### src/rtl/serial_frame_rx_pkg.sv
// serial_frame_rx_pkg: shared FSM state encoding and line-level constants for the frame receiver.
package serial_frame_rx_pkg;
    typedef enum logic [1:0] {IDLE = 2'd0, DATA = 2'd1, PARITY = 2'd2, STOP = 2'd3} state_t;
    localparam logic START_BIT  = 1'b0;
    localparam logic STOP_BIT   = 1'b1;
    localparam logic IDLE_LEVEL = 1'b1;
endpackage

### src/rtl/serial_frame_rx_if.sv
// serial_frame_rx_if: serial input, output handshake and status signals of the frame receiver.
//   master: drives ser_in/bit_en/out_ready/clr_ovr, observes the received word and status.
//   slave : the receiver side.
interface serial_frame_rx_if #(parameter int W = 4);
    logic         ser_in, bit_en, out_ready, clr_ovr;
    logic         out_valid, out_perr, out_ferr, overrun, busy;
    logic [W-1:0] out_data;
    modport master(output ser_in, bit_en, out_ready, clr_ovr,
                   input out_valid, out_data, out_perr, out_ferr, overrun, busy);
    modport slave(input ser_in, bit_en, out_ready, clr_ovr,
                  output out_valid, out_data, out_perr, out_ferr, overrun, busy);
endinterface

### src/rtl/serial_frame_rx_out_reg.sv
// rx_out_reg: valid/ready holding register for a received word plus parity/framing tags, with sticky overrun.
//   i_load : a frame completes this cycle    i_ready/o_valid : consumer handshake
//   i_clr  : clears sticky overrun           o_ovr : a completed word was dropped
module rx_out_reg #(parameter int W = 4) (
    input  logic         clk,
    input  logic         rst,
    input  logic         i_load,
    input  logic [W-1:0] i_data,
    input  logic         i_perr,
    input  logic         i_ferr,
    input  logic         i_ready,
    input  logic         i_clr,
    output logic         o_valid,
    output logic [W-1:0] o_data,
    output logic         o_perr,
    output logic         o_ferr,
    output logic         o_ovr
);
    logic         r_valid, r_perr, r_ferr, r_ovr;
    logic [W-1:0] r_data;
    logic         w_acc;
    // A word is taken if the slot is empty or being popped in the same cycle.
    assign w_acc = i_load && (!r_valid || i_ready);
    always_ff @(posedge clk or posedge rst) begin
        if (rst) begin
            r_valid <= 1'b0;
            r_data  <= '0;
            r_perr  <= 1'b0;
            r_ferr  <= 1'b0;
            r_ovr   <= 1'b0;
        end else begin
            r_valid <= w_acc || (r_valid && !i_ready);
            if (w_acc) {r_data, r_perr, r_ferr} <= {i_data, i_perr, i_ferr};
            r_ovr <= (i_load && !w_acc) || (r_ovr && !i_clr);
        end
    end
    assign o_valid = r_valid;
    assign o_data  = r_data;
    assign o_perr  = r_perr;
    assign o_ferr  = r_ferr;
    assign o_ovr   = r_ovr;
endmodule

### src/rtl/serial_frame_rx.sv
// serial_frame_rx: LSB-first serial frame deserializer (start, W data, optional even parity, stop).
//   clk/rst : clock, async active-high reset
//   bus     : ser_in/bit_en in, out_valid/out_ready word handshake, perr/ferr tags, overrun, busy
module serial_frame_rx
    import serial_frame_rx_pkg::*;
#(
    parameter int W         = 4,
    parameter bit PARITY_EN = 1'b1
) (
    input logic              clk,
    input logic              rst,
    serial_frame_rx_if.slave bus
);
    localparam int CW = $clog2(W);
    state_t        r_state, w_next;
    logic [CW-1:0] r_cnt;
    logic [W-1:0]  r_asm;
    logic          r_perr;
    logic          w_last, w_done;
    assign w_last = r_cnt == CW'(W - 1);
    assign w_done = bus.bit_en && r_state == STOP;
    always_comb begin
        w_next = r_state;
        if (bus.bit_en)
            w_next = r_state == IDLE   ? (bus.ser_in == START_BIT ? DATA : IDLE) :
                     r_state == DATA   ? (w_last ? (PARITY_EN ? PARITY : STOP) : DATA) :
                     r_state == PARITY ? STOP : IDLE;
    end
    always_ff @(posedge clk or posedge rst) begin
        if (rst) begin
            r_state <= IDLE;
            r_cnt   <= '0;
            r_asm   <= '0;
            r_perr  <= 1'b0;
        end else if (bus.bit_en) begin
            r_state <= w_next;
            if (r_state == IDLE) r_cnt <= '0;
            if (r_state == DATA) begin
                r_asm <= {bus.ser_in, r_asm[W-1:1]};
                // Hold at terminal count; the start bit re-zeroes it.
                if (!w_last) r_cnt <= r_cnt + 1'b1;
            end
            // 1 when data plus parity bit hold an odd number of ones.
            if (r_state == PARITY) r_perr <= ^r_asm ^ bus.ser_in;
        end
    end
    assign bus.busy = r_state != IDLE;
    rx_out_reg #(.W(W)) u_out (
        .clk    (clk),
        .rst    (rst),
        .i_load (w_done),
        .i_data (r_asm),
        .i_perr (r_perr),
        .i_ferr (bus.ser_in != STOP_BIT),
        .i_ready(bus.out_ready),
        .i_clr  (bus.clr_ovr),
        .o_valid(bus.out_valid),
        .o_data (bus.out_data),
        .o_perr (bus.out_perr),
        .o_ferr (bus.out_ferr),
        .o_ovr  (bus.overrun)
    );
endmodule

### src/flat_wrapper.sv
// flat-port wrapper written by rule: the top's interface ports become plain ports
module serial_frame_rx_flat import serial_frame_rx_pkg::*;
#(
    parameter int W         = 4,
    parameter bit PARITY_EN = 1'b1
)
  (clk, rst, bus_ser_in, bus_bit_en, bus_out_ready, bus_clr_ovr, bus_out_valid, bus_out_data, bus_out_perr, bus_out_ferr, bus_overrun, bus_busy);
  serial_frame_rx_if #(.W(W)) bus_i ();
  input logic clk;
  input logic rst;
  input wire logic [$bits(bus_i.ser_in)-1:0] bus_ser_in;
  input wire logic [$bits(bus_i.bit_en)-1:0] bus_bit_en;
  input wire logic [$bits(bus_i.out_ready)-1:0] bus_out_ready;
  input wire logic [$bits(bus_i.clr_ovr)-1:0] bus_clr_ovr;
  output wire logic [$bits(bus_i.out_valid)-1:0] bus_out_valid;
  output wire logic [$bits(bus_i.out_data)-1:0] bus_out_data;
  output wire logic [$bits(bus_i.out_perr)-1:0] bus_out_perr;
  output wire logic [$bits(bus_i.out_ferr)-1:0] bus_out_ferr;
  output wire logic [$bits(bus_i.overrun)-1:0] bus_overrun;
  output wire logic [$bits(bus_i.busy)-1:0] bus_busy;
  assign bus_i.ser_in = bus_ser_in;
  assign bus_i.bit_en = bus_bit_en;
  assign bus_i.out_ready = bus_out_ready;
  assign bus_i.clr_ovr = bus_clr_ovr;
  assign bus_out_valid = bus_i.out_valid;
  assign bus_out_data = bus_i.out_data;
  assign bus_out_perr = bus_i.out_perr;
  assign bus_out_ferr = bus_i.out_ferr;
  assign bus_overrun = bus_i.overrun;
  assign bus_busy = bus_i.busy;
  serial_frame_rx #(.W(W), .PARITY_EN(PARITY_EN)) u_core (.clk(clk), .rst(rst), .bus(bus_i));
endmodule
### config.mk
export PLATFORM = asap7
export DESIGN_NAME = serial_frame_rx_flat
export DESIGN_NICKNAME = d
export VERILOG_FILES = /design/src/rtl/serial_frame_rx_pkg.sv /design/src/rtl/serial_frame_rx_if.sv /design/src/rtl/serial_frame_rx_out_reg.sv /design/src/rtl/serial_frame_rx.sv /design/src/flat_wrapper.sv
export SDC_FILE = /design/constraint.sdc
export NUM_CORES = 1
export LEC_CHECK = 0
export BUFFER_PORTS_ARGS = -buffer_cell BUFx4_ASAP7_75t_R
export CAP_MARGIN = 20
export CORE_MARGIN = 1.5
export CORE_UTILIZATION = 45
export CORNER = WC
export DETAILED_ROUTE_END_ITERATION = 12
export GPL_TIMING_DRIVEN = 1
export PLACE_DENSITY = 0.67
export SETUP_SLACK_MARGIN = 20.0
export SYNTH_ARGS = -nofsm -noshare
export SYNTH_HDL_FRONTEND = slang
export SYNTH_SLANG_ARGS = --single-unit
### constraint.sdc
# times in ps, capacitances in fF
create_clock -name clk -period 890 [get_ports clk]
set_input_delay 178 -clock clk [delete_from_list [all_inputs] [get_ports clk]]
set_output_delay 178 -clock clk [all_outputs]
set_load 0.5 [all_outputs]
# ---- Yosys cells after proc, flatten, opt, wreduce, memory -nomap -nowiden
# Index checks and enable logic that the tools add are counted.
dict set report word_totals {
  wordCells 41
  ff_bits 17
  out_inout_bits 9
}
dict set report op_classes {
  n_eq_ne 4
  mux 8
  reduce_logical 17
  addsub 1
  bitwise_logic 2
}
# operator count
set ops {}
lappend ops {{2-to-1 mux 2 bit} 7}
lappend ops {{equality test 2 bit (second input constant)} 3}
lappend ops {{logical AND 1 bit} 5}
lappend ops {{logical NOT 1 bit} 4}
lappend ops {{AND reduction 2 bit} 2}
lappend ops {{parity 4 bit} 1}
lappend ops {{logical OR 1 bit} 3}
lappend ops {{adder 2 x 1 -> 2 bit (second input constant)} 1}
lappend ops {{equality test 2 x 1 -> 1 bit (second input constant)} 1}
lappend ops {{logical NOT 2 bit} 1}
lappend ops {{nonzero test 2 bit} 1}
lappend ops {{2-to-1 mux 1 bit} 1}
lappend ops {{NOT 1 bit} 1}
lappend ops {{bitwise XOR 1 bit} 1}

# ---- Depth between registers and ports, before layout
# Gate-level depths: netlist of the first run.
dict set report logic_depth {
  ltp_word 6
  mapped_depth 5
  ltp_nobuf 4
}

# ---- Cells and area by module
# A second synthesis of the first run with hierarchy kept.
dict set report unflattened {
  hier_cells 92
  hier_area_um2 12.889
}
# mod instances cells_per_inst area_per_inst_um2
set modules_own_cells {}
lappend modules_own_cells {serial_frame_rx 1 56 7.669}
lappend modules_own_cells {rx_out_reg 1 36 5.220}

# ---- Worst setup path after synthesis of the first run
# OpenSTA, ideal clock, no wires.
dict set report synth_timing {
  path_kind {input-to-reg}
  start {input port bus_out_ready}
  end {register u_core.u_out.r_data[1], in the netlist u_core.u_out.o_data[1]}
  required_ps 851.9
  setup_time_ps 38.1
  t_arrival_ps 329.6
  stages 4
  slack_ps 522.2
  n_path_buf 0
  path_cell_list {NOR2x2 > OR4x2 > AND2x2 > AOI21x1}
}
dict set report synth_between {
  elab_chain_len 2
}
# item line_no
set synth_lines {}
lappend synth_lines {{start, declared} flat_wrapper.sv:13} ;# input wire logic [$bits(bus_i.out_ready)-1:0] bus_out_ready;
lappend synth_lines {{logical OR 1 bit} serial_frame_rx_out_reg.sv:23} ;# assign w_acc = i_load && (!r_valid || i_ready);
lappend synth_lines {{logical AND 1 bit} serial_frame_rx_out_reg.sv:23}
lappend synth_lines {{end signal, assigned} serial_frame_rx_out_reg.sv:33} ;# if (w_acc) {r_data, r_perr, r_ferr} <= {i_data, i_perr, i_ferr};
lappend synth_lines {{end, declared} serial_frame_rx_out_reg.sv:20} ;# logic [W-1:0] r_data;
# No other way between the ends.
# A chain may end at the register's enable or synchronous reset.

# ---- Worst setup path in the final report of the first run
dict set report layout_timing {
  start {register u_core.r_state[1]}
  end {output port bus_busy}
}
dict set report layout_between {
  elab_chain_len 1
}
# item line_no
set layout_lines {}
lappend layout_lines {{start, declared} serial_frame_rx.sv:15} ;# state_t r_state, w_next;
lappend layout_lines {{start signal, assigned} serial_frame_rx.sv:36} ;# r_state <= w_next;
lappend layout_lines {{nonzero test 2 bit} serial_frame_rx.sv:47} ;# assign bus.busy = r_state != IDLE;
lappend layout_lines {{end, declared} flat_wrapper.sv:20} ;# output wire logic [$bits(bus_i.busy)-1:0] bus_busy;
# No other way between the ends.

==> metrics, run 1 <==
largest net degree at the start of global routing=18; Period Utilization, post-route=0.545; die area=roughly 69 µm²; First DRT Iteration DRCs=17; Tot GR Track Use=0.0396; die height=just over 8 µm; Rel. slew slack=0.305; Syn Inst Count=83; clock sink total=17; crit path to=bus_busy; count leader, synth=DFFASRHQNx1; first-pass detailed-route iteration total=2; outcome=complete, no violations; Max IR drop VDD=around 2500 µV; worst skew pair latency=between 60 and 70 ps; share of cells above drive strength 1=0.339; Clock Path Buffers=2; ys flop type=DFFASRHQNx1; Final setup viols=0; highest clock rate=2.06 GHz; Final Hold Viols=0; CTS H-tree lvls=1; first-pass GRT wire length=350 µm; Yosys warning count=1; CTS tree=done; Slew @ Worst Pin=222 ps; Core Box Area=about 27 µm²; Vias=a little over 800; die width=roughly 8.3 µm; Final Instance Area=approximately 16 µm²; Seq/Total Area, Yosys=0.511; Worst Path Required=between 700 and 800 ps; Antenna Cells=0; CP max-delay cell=DFFASRHQNx1; crit start category=register; fin crit period=slightly below 500 ps; Post-Syn Area=between 10 and 15 µm²; RSZ-0062 raised after global routing=false; number of hold buffers added after cts=0; final worst setup slack=405 ps; Crit. End Element=output port; DP Area=15.6 µm²; share of the synthesized area in the top cell type=0.511; top post-synthesis cells by area=DFFASRHQNx1 (51%), AOI21x1 (8.3%), OA21x2 (6.5%); FP Rows=19; footprint of the multi-input gates=5.23 µm²; WP data arrival=307 ps; top cells by count, synth=DFFASRHQNx1 (17), INVx1 (14), AOI21x1 (9), OA21x2 (8); Reg area=~6.4 µm²; fill count=153; number of synthesized register bits=17; Tot Pwr=89.0 µW; FF-to-FF setup slack=534 ps; LEAKAGE=roughly 0.15 µW; area delta synth->final=27.3%; PD cells=between 5000 and 6000 nW/µm²; Syn Area/Cell=between 0.15 and 0.2 µm²; hold crit path type=reg2reg; crit path from=u_core.r_state[1]; via/cell ratio=approximately 5.3; CTS root buf=BUFx2; Num CTS Buffers=3; FF-to-FF End=u_core.u_out.o_data[2]; RePlAce Congestion=0.480; Final ANT Viol Nets=0; Total Routed Length=197 µm; Async S/R FF share, synth=1.00; Setup Buffers After CTS=0; Max Cap Viol=0; worst slack at placement=470 ps; clock skew=between 6 and 7 ps; Worst R2R Start=u_core.r_state[0]; worst r2r path cells=3; nets=122; Worst-path clk slew=about 48 ps; Slew Limit Fails=0; Largest stage delay, worst path=~150 ps; area leader, netlist=DFFASRHQNx1; HPWL after DPL=156 µm; Synth cell types=23; total grt overflow=0; vias in the first global route=between 700 and 800; I/O pin count=15; post_cts resized=0; port buffer count=14; worst-path cell chain=NAND2x1 -> BUFx4; Initial Utilization=0.469; CP Class=reg2out; Max FO, Critical Path=10; WL/cell=between 1 and 1.5 µm; setup_tns=0 ps; Post-route DRC=0
## registers in the layout, summed over array words and instances (netlist names)
register and cells:
u_core.u_out.o_valid 1, u_core.r_asm 4, u_core.u_out.o_ferr 1, u_core.r_state 2, u_core.u_out.o_data 4, u_core.r_cnt 2, u_core.u_out.o_ovr 1, u_core.r_perr 1
u_core.u_out.o_perr 1
## worst min path at each step
stage                                  start            endpoint  slack [ps]  cells after the start
after floorplan           u_core.u_out.o_ovr  u_core.u_out.o_ovr          79                      1
after global placement    u_core.u_out.o_ovr  u_core.u_out.o_ovr          82                      1
after detailed placement  u_core.u_out.o_ovr  u_core.u_out.o_ovr          83                      1
after CTS                 u_core.u_out.o_ovr  u_core.u_out.o_ovr          82                      1
after global routing      u_core.u_out.o_ovr  u_core.u_out.o_ovr          83                      1
final                     u_core.u_out.o_ovr  u_core.u_out.o_ovr          81                      1
## cell type report
class | instances | area share
Clock buffer | 4 | 0.0263
Timing Repair Buffer | 14 | 0.0890
Sequential cell | 17 | 0.401
Tap cell | 38 | 0.0690
Inverter | 15 | 0.0418
Multi-Input combinational cell | 48 | 0.326
Tie cell | 17 | 0.0463
## layout by cell type, fill, tap and decap left out
| cell | netlist | final |
|---|---|---|
| NAND2x2 | 1 | 1 |
| BUFx2 | 1 | 3 |
| AOI21x1 | 9 | 9 |
| BUFx4 | 0 | 14 |
| OR3x1 | 5 | 5 |
| XNOR2x1 | 1 | 1 |
| AOI211x1 | 1 | 1 |
| AND2x2 | 5 | 5 |
| BUFx10 | 0 | 1 |
| AO21x1 | 2 | 2 |
| OA21x2 | 8 | 8 |
| OAI21x1 | 2 | 2 |
| OR2x2 | 1 | 1 |
| NOR2x1 | 2 | 2 |
| AO32x1 | 1 | 1 |
| XNOR2x2 | 3 | 3 |
| OR5x1 | 1 | 1 |
| INVx1 | 14 | 14 |
| NAND2x1 | 4 | 4 |
| NOR2x2 | 1 | 1 |
| INVx2 | 1 | 1 |
| TIEHIx1 | 1 | 17 |
| DFFASRHQNx1 | 17 | 17 |
| OR4x2 | 1 | 1 |
## logic make-up after synthesis
group,after synthesis,share of synthesized area
buffers and inverters,17,0.0705
AOI/OAI and AO/OA,23,0.203
DFF,17,0.511
and+or+nand+nor,21,0.160
xor gates and xnor gates,4,0.0520
other,1,0.00347
## routing by layer
layer  vias up  share of wire  track usage  wire, µm
M7           -              0            0         0
M1         311              -            -         -
M3          39           0.51       0.0760       101
M6           0              0            0         0
M4          14          0.061       0.0144        12
M5           0          0.056       0.0208        11
M2         446           0.36       0.0832        71
## report_power, final
group          total [µW]  switching [µW]  internal (µW)
clock network        12.0            5.58           6.39
registers            38.8            9.83           29.0
logic                38.2            14.4           23.7
total                89.0            29.8           59.0
## critical path, delay by kind of cell (launching register included)
family	cells	cell delay, ps
buf+inv	1	43
flops	1	155
simple gates	1	41
## through the flow
stage,hold slack (ps),util,std cells
2_1_floorplan,79.0,-,99
3_3_place_gp,82.2,0.582,149
3_5_place_dp,83.3,0.582,149
4_1_cts,82.5,0.597,153
5_1_grt,82.9,0.597,153
6_report,81.0,0.597,153
(Power assumes the default switching activity.)
==> inputs of run 2 (changes only) <==
--- a/config.mk
+++ b/config.mk
@@ -5,6 +5,7 @@
 export SDC_FILE = /design/constraint.sdc
 export NUM_CORES = 1
 export LEC_CHECK = 0
+export ABC_AREA = 1
 export BUFFER_PORTS_ARGS = -buffer_cell BUFx4_ASAP7_75t_R
 export CAP_MARGIN = 20
 export CORE_MARGIN = 1.5
==> constraint.sdc (replaced) <==
# times in ps, capacitances in fF
create_clock -name clk -period 460 [get_ports clk]
set_input_delay 92 -clock clk [delete_from_list [all_inputs] [get_ports clk]]
set_output_delay 92 -clock clk [all_outputs]
set_load 0.5 [all_outputs]
==> metrics, run 2 <==
FF-to-FF End=u_core.u_out.o_perr (was u_core.u_out.o_data[2]); hold crit path type=in2reg (was reg2reg); outcome=complete, no violations (unchanged); Final setup viols=0 (unchanged); Core Box Area=27.1 µm² (was 26.9 µm²); FF-to-FF setup slack=130 ps (was 534 ps); area delta synth->final=23.8% (was 27.3%); Largest stage delay, worst path=140 ps (was 155 ps); Final Non-Filler Cells=156 (was 153); Hold Path Depth=2 (was 1); Worst Hold End=u_core.r_state[0] (was u_core.u_out.o_ovr); I/O pin count=15 (unchanged); HPWL after DPL=154 µm (was 156 µm); crit start category=register (unchanged); post_cts resized=0 (unchanged); Setup Buffers After CTS=0 (unchanged); setup_tns=0 ps (unchanged); Max IR drop VDD=5280 µV (was 2520 µV); Rel. slew slack=0.308 (was 0.305); top cells by count, synth=DFFASRHQNx1 (17), INVx1 (16), NAND2x1 (12), OA21x2 (8), AO21x1 (5) (was DFFASRHQNx1 (17), INVx1 (14), AOI21x1 (9), OA21x2 (8)); final worst setup slack=58.9 ps (was 405 ps); CTS H-tree lvls=1 (unchanged); via/cell ratio=5.00 (was 5.29); Worst-path clk slew=44 ps (was 48 ps); hold path startpoint=bus_bit_en (was u_core.u_out.o_ovr); number of synthesized register bits=17 (unchanged); worst slack at placement=138 ps (was 470 ps); Slew Limit Fails=0 (unchanged); fin crit period=approximately 400 ps; Final ANT Viol Nets=0 (unchanged); first-pass detailed-route iteration total=2 (unchanged); WP data arrival=309 ps (was 307 ps); ys flop type=DFFASRHQNx1 (unchanged); Num CTS Buffers=3 (unchanged); die width=8.34 µm (was 8.29 µm); highest clock rate=about 2.5 GHz; total grt overflow=0 (unchanged); DP Area=15.6 µm² (about the same); worst skew pair latency=63 ps (was 67 ps); Clock Path Buffers=2 (unchanged); FP Rows=19 (unchanged); LEAKAGE=0.138 µW (was 0.146 µW); Initial Utilization=0.472 (was 0.469); nets=125 (was 122); Worst R2R Start=u_core.r_state[0] (unchanged); vias in the first global route=800 (was 793); Async S/R FF share, synth=1.00 (unchanged); Yosys warning count=1 (unchanged); die area=69.5 µm² (was 68.8 µm²); Final Instance Area=15.9 µm² (was 16.1 µm²); port buffer count=14 (unchanged); area leader, netlist=DFFASRHQNx1 (unchanged); Final Hold Viols=0 (unchanged); Max FO, Critical Path=4 (was 10); top post-synthesis cells by area=DFFASRHQNx1 (50%), NAND2x1 (8.2%), OA21x2 (6.4%) (was DFFASRHQNx1 (51%), AOI21x1 (8.3%), OA21x2 (6.5%)); count leader, synth=DFFASRHQNx1 (unchanged); WL/cell=1.21 µm (was 1.29 µm); clock skew=4.84 ps (was 6.51 ps); Syn Inst Count=87 (was 83); placed insts=152 (was 149); First DRT Iteration DRCs=4 (was 17); share of the synthesized area in the top cell type=0.503 (was 0.511); RSZ-0062 raised after global routing=false (unchanged); Max Cap Viol=0 (unchanged); PD cells=10400 nW/µm² (was 5540 nW/µm²); Post-Syn Area=12.8 µm² (was 12.6 µm²); Synth cell types=24 (was 23); number of hold buffers added after cts=0 (unchanged); share of cells above drive strength 1=0.322 (was 0.339); worst-path cell chain=AND2x2 -> INVx1 -> BUFx4 (was NAND2x1 -> BUFx4); Crit. End Element=output port (unchanged); Vias=780 (was 810); Syn Area/Cell=0.147 µm² (was 0.152 µm²); Tot GR Track Use=0.0384 (was 0.0396); most frequent cells in the layout=DFFASRHQNx1 (17), TIEHIx1 (17), INVx1 (16) (was DFFASRHQNx1 (17), TIEHIx1 (17), INVx1 (14), BUFx4 (14), AOI21x1 (9)); CP max-delay cell=DFFASRHQNx1 (unchanged); clock sink total=17 (unchanged); Seq/Total Area, Yosys=0.503 (was 0.511); RePlAce Congestion=0.486 (was 0.480); CTS tree=done (unchanged); Slew @ Worst Pin=222 ps (about the same); fill count=158 (was 153); Antenna Cells=0 (unchanged); Total Routed Length=188 µm (was 197 µm); Post-route DRC=0 (unchanged); die height=8.34 µm (was 8.29 µm); first-pass GRT wire length=339 µm (was 350 µm); CP Class=reg2out (unchanged); CTS root buf=BUFx2 (unchanged); Period Utilization, post-route=0.872; largest net degree at the start of global routing=18 (unchanged); worst r2r path cells=4 (was 3); Worst Path Required=368 ps (was 712 ps)
-- run 2: cell count changes after synthesis, sizes merged, moves of 2 or more --
cell,change
AND2,-2
XNOR2,-3
AOI21,-7
INV,+4
NAND2,+7
OAI21,-2
XOR2,+3
AO21,+3
OR3,-3
NOR2,+2
AO22,+2
-- run 2: logic make-up (layout without fill, tap and decap cells) --
family	after synthesis	count (layout)	share of synthesized area
DFF	17	17	0.503
other	1	17	0.00341
buffers and inverters	22	37	0.108
and+or+nand+nor	23	23	0.167
AOI/OAI and AO/OA	20	20	0.168
xor gates and xnor gates	4	4	0.0501
-- run 2: area by class of cell --
| cell class | count | area [µm²] | share of cell area |
|---|---|---|---|
| clock buffer | 4 | 0.292 | 0.0184 |
| timing repair buffer | 14 | 1.43 | 0.0901 |
| sequential | 17 | 6.44 | 0.406 |
| multi-input combinational | 47 | 4.94 | 0.312 |
| tie | 17 | 0.744 | 0.0469 |
| tap | 38 | 1.11 | 0.0699 |
| inverter | 19 | 0.904 | 0.0570 |
-- run 2: through the flow --
step / hold slack, ps / utilization / total power [µW]
global route: 46.0 / 0.584 / 172
CTS: 48.6 / 0.584 / 166
finish: 50.0 / 0.584 / 164
global placement: 99.0 / 0.574 / 148
detailed placement: 99.5 / 0.574 / 149
floorplan: 93.3 / - / 130
-- run 2: worst max-delay path by stage --
stage                                  from                     end  slack [ps]  cells past startpoint
final                     u_core.r_state[0]                bus_busy          59                      3
after detailed placement  u_core.r_state[0]     u_core.u_out.o_ferr         138                      4
after CTS                 u_core.r_state[0]                bus_busy          57                      3
after global routing      u_core.r_state[0]                bus_busy          48                      3
after floorplan           u_core.r_state[0]  u_core.u_out.o_data[3]         138                      5
after global placement    u_core.r_state[0]                bus_busy         140                      3
-- run 2: critical path: cells and delay by family, from the launching register on --
kind / cells / cell delay [ps]
buf+inv: 2 / 48
flops: 1 / 140
simple gates: 1 / 58
-- run 2: per-layer routing --
metal  vias to the layer above  track usage  routed length [µm]
M6                           0            0                   0
M2                         425       0.0805                  69
M4                          10       0.0137                  13
M1                         311            -                   -
M3                          34       0.0747                  94
M5                           0       0.0194                   9
M7                           -            0                   0
-- run 2: report_power, final --
| part | switching [µW] | total, µW | internal (µW) |
|---|---|---|---|
| combinational | 31.6 | 77.8 | 46.1 |
| sequential | 13.5 | 69.5 | 56.0 |
| clock | 9.97 | 16.9 | 6.88 |
| total | 55.1 | 164 | 109 |
==> inputs of run 3 (changes only) <==
==> constraint.sdc (replaced) <==
# times in ps, capacitances in fF
create_clock -name clk -period 440 [get_ports clk]
set_input_delay 88 -clock clk [delete_from_list [all_inputs] [get_ports clk]]
set_output_delay 88 -clock clk [all_outputs]
set_load 0.5 [all_outputs]
==> metrics, run 3 (synthesis gave the netlist of run 2 again) <==
Comb pwr share=0.473 (was 0.474); Worst-path clk slew=45 ps (was 44 ps); WP data arrival=310 ps (was 309 ps); Tot Pwr=172 µW (was 164 µW); wl on M2=70 µm (was 69 µm); nets=125 (unchanged); Worst R2R Start=u_core.r_state[0] (unchanged); Sw Ratio=0.338 (was 0.335); Total Routed Length=196 µm (was 188 µm); FP Rows=19 (unchanged); footprint of the multi-input gates=4.94 µm² (unchanged); worst skew pair latency=65 ps (was 63 ps); crit start category=register (unchanged); via/cell ratio=4.81 (was 5.00); power share of the clock group=0.104 (was 0.103); Period Utilization, post-route=0.904; Max FO, Critical Path=4 (unchanged); Rel. slew slack=0.302 (was 0.308); total grt overflow=0 (unchanged); Reg area=6.44 µm² (unchanged); die area=69.5 µm² (unchanged); fill count=145 (was 158); Vias=750 (was 780); Max Cap Viol=0 (unchanged); PD cells=10900 nW/µm² (was 10400 nW/µm²); Tot GR Track Use=0.0383 (was 0.0384); First DRT Iteration DRCs=19 (was 4); Max IR drop VDD=6180 µV (was 5280 µV); internal power=114 µW (was 109 µW); Post-route DRC=0 (unchanged); Final Hold Viols=0 (unchanged); HPWL after DPL=156 µm (was 154 µm); first-pass detailed-route iteration total=2 (unchanged); area delta synth->final=23.8% (unchanged); clock skew=5.05 ps (was 4.84 ps); setup_tns=0 ps (unchanged); Clock Path Buffers=2 (unchanged); CTS root buf=BUFx2 (unchanged); outcome=complete, no violations (unchanged); M4 wire len=14 µm (was 13 µm); crit path from=u_core.r_state[0] (unchanged); port buffer count=14 (unchanged); Worst Path Required=352 ps (was 368 ps); M3 routed WL=98 µm (was 94 µm); Initial Utilization=0.472 (unchanged); Num CTS Buffers=3 (unchanged); Util after Layout=0.584 (unchanged); worst slack at placement=120 ps (was 138 ps); die width=8.34 µm (unchanged); Crit. End Element=output port (unchanged); vias in the first global route=736 (was 800); CTS H-tree lvls=1 (unchanged); Core Box Area=27.1 µm² (unchanged); hold path startpoint=bus_bit_en (unchanged); worst r2r path cells=4 (unchanged); WL/cell=1.26 µm (was 1.21 µm); Final setup viols=0 (unchanged); first-pass GRT wire length=325 µm (was 339 µm); Slew @ Worst Pin=223 ps (was 222 ps); Slew Limit Fails=0 (unchanged); number of hold buffers added after cts=0 (unchanged); tightest hold margin=44.4 ps (was 50.0 ps); CP Class=reg2out (unchanged); Antenna Cells=0 (unchanged); share of cells above drive strength 1=0.322 (unchanged); Final ANT Viol Nets=0 (unchanged); LEAKAGE=0.138 µW (unchanged); RSZ-0062 raised after global routing=false (unchanged); hold crit path type=in2reg (unchanged); top routing layer used=M5 (unchanged); fin crit period=roughly 400 ps; largest net degree at the start of global routing=18 (unchanged); post_cts resized=0 (unchanged); CTS tree=done (unchanged); Hold Path Depth=2 (unchanged); highest clock rate=roughly 2.5 GHz; RePlAce Congestion=0.477 (was 0.486); most frequent cells in the layout=DFFASRHQNx1 (17), TIEHIx1 (17), INVx1 (16) (unchanged); final worst setup slack=42.3 ps (was 58.9 ps); I/O pin count=15 (unchanged); Flop pwr share=0.423 (about the same); clock sink total=17 (unchanged); Psw=58.2 µW (was 55.1 µW); Setup Buffers After CTS=0 (unchanged); die height=8.34 µm (unchanged)
-- run 3: cell type report --
class / count / area share
timing repair buffer: 14 / 0.0901
clock buffer: 4 / 0.0184
multi-input combinational: 47 / 0.312
sequential: 17 / 0.406
tap: 38 / 0.0699
tie: 17 / 0.0469
inverter: 19 / 0.0570
-- run 3: final timing paths --
path | endpoint | slack (ps)
setup / recovery | bus_busy | 42
hold / removal | u_core.r_state[0] | 44
setup reg to reg | u_core.u_out.o_ferr | 112
hold reg to reg | u_core.r_cnt[1] | 98
max in group asynchronous | u_core.r_cnt[1] | 309
min in group asynchronous | u_core.u_out.o_data[2] | 84
-- run 3: critical path, cell delays in order (launching register included) --
cell         delay [ps]
DFFASRHQNx1         139
AND2x2               58
INVx1                15
BUFx4                33
-- run 3: routing by layer --
layer,GRT usage,vias to the layer above
M5,0.0260,0
M7,0,-
M6,0,0
M4,0.0155,14
M2,0.0743,392
M3,0.0729,33
M1,-,311
-- run 3: through the flow --
stage / instances / cell area [µm²]
floorplan: 103 / 13.5
global placement: 152 / 15.6
finish: 156 / 15.9
detailed placement: 152 / 15.6
global route: 156 / 15.9
CTS: 156 / 15.9
-- run 3: power groups by stage --
stage | clock network (µW) | logic (µW) | registers (µW)
2_1_floorplan | 0 | 63.4 | 72.4
3_3_place_gp | 0 | 81.3 | 73.8
3_5_place_dp | 0 | 82.4 | 74.2
4_1_cts | 18.4 | 82.9 | 73.0
5_1_grt | 19.6 | 86.1 | 74.0
6_report | 18.0 | 81.5 | 72.8
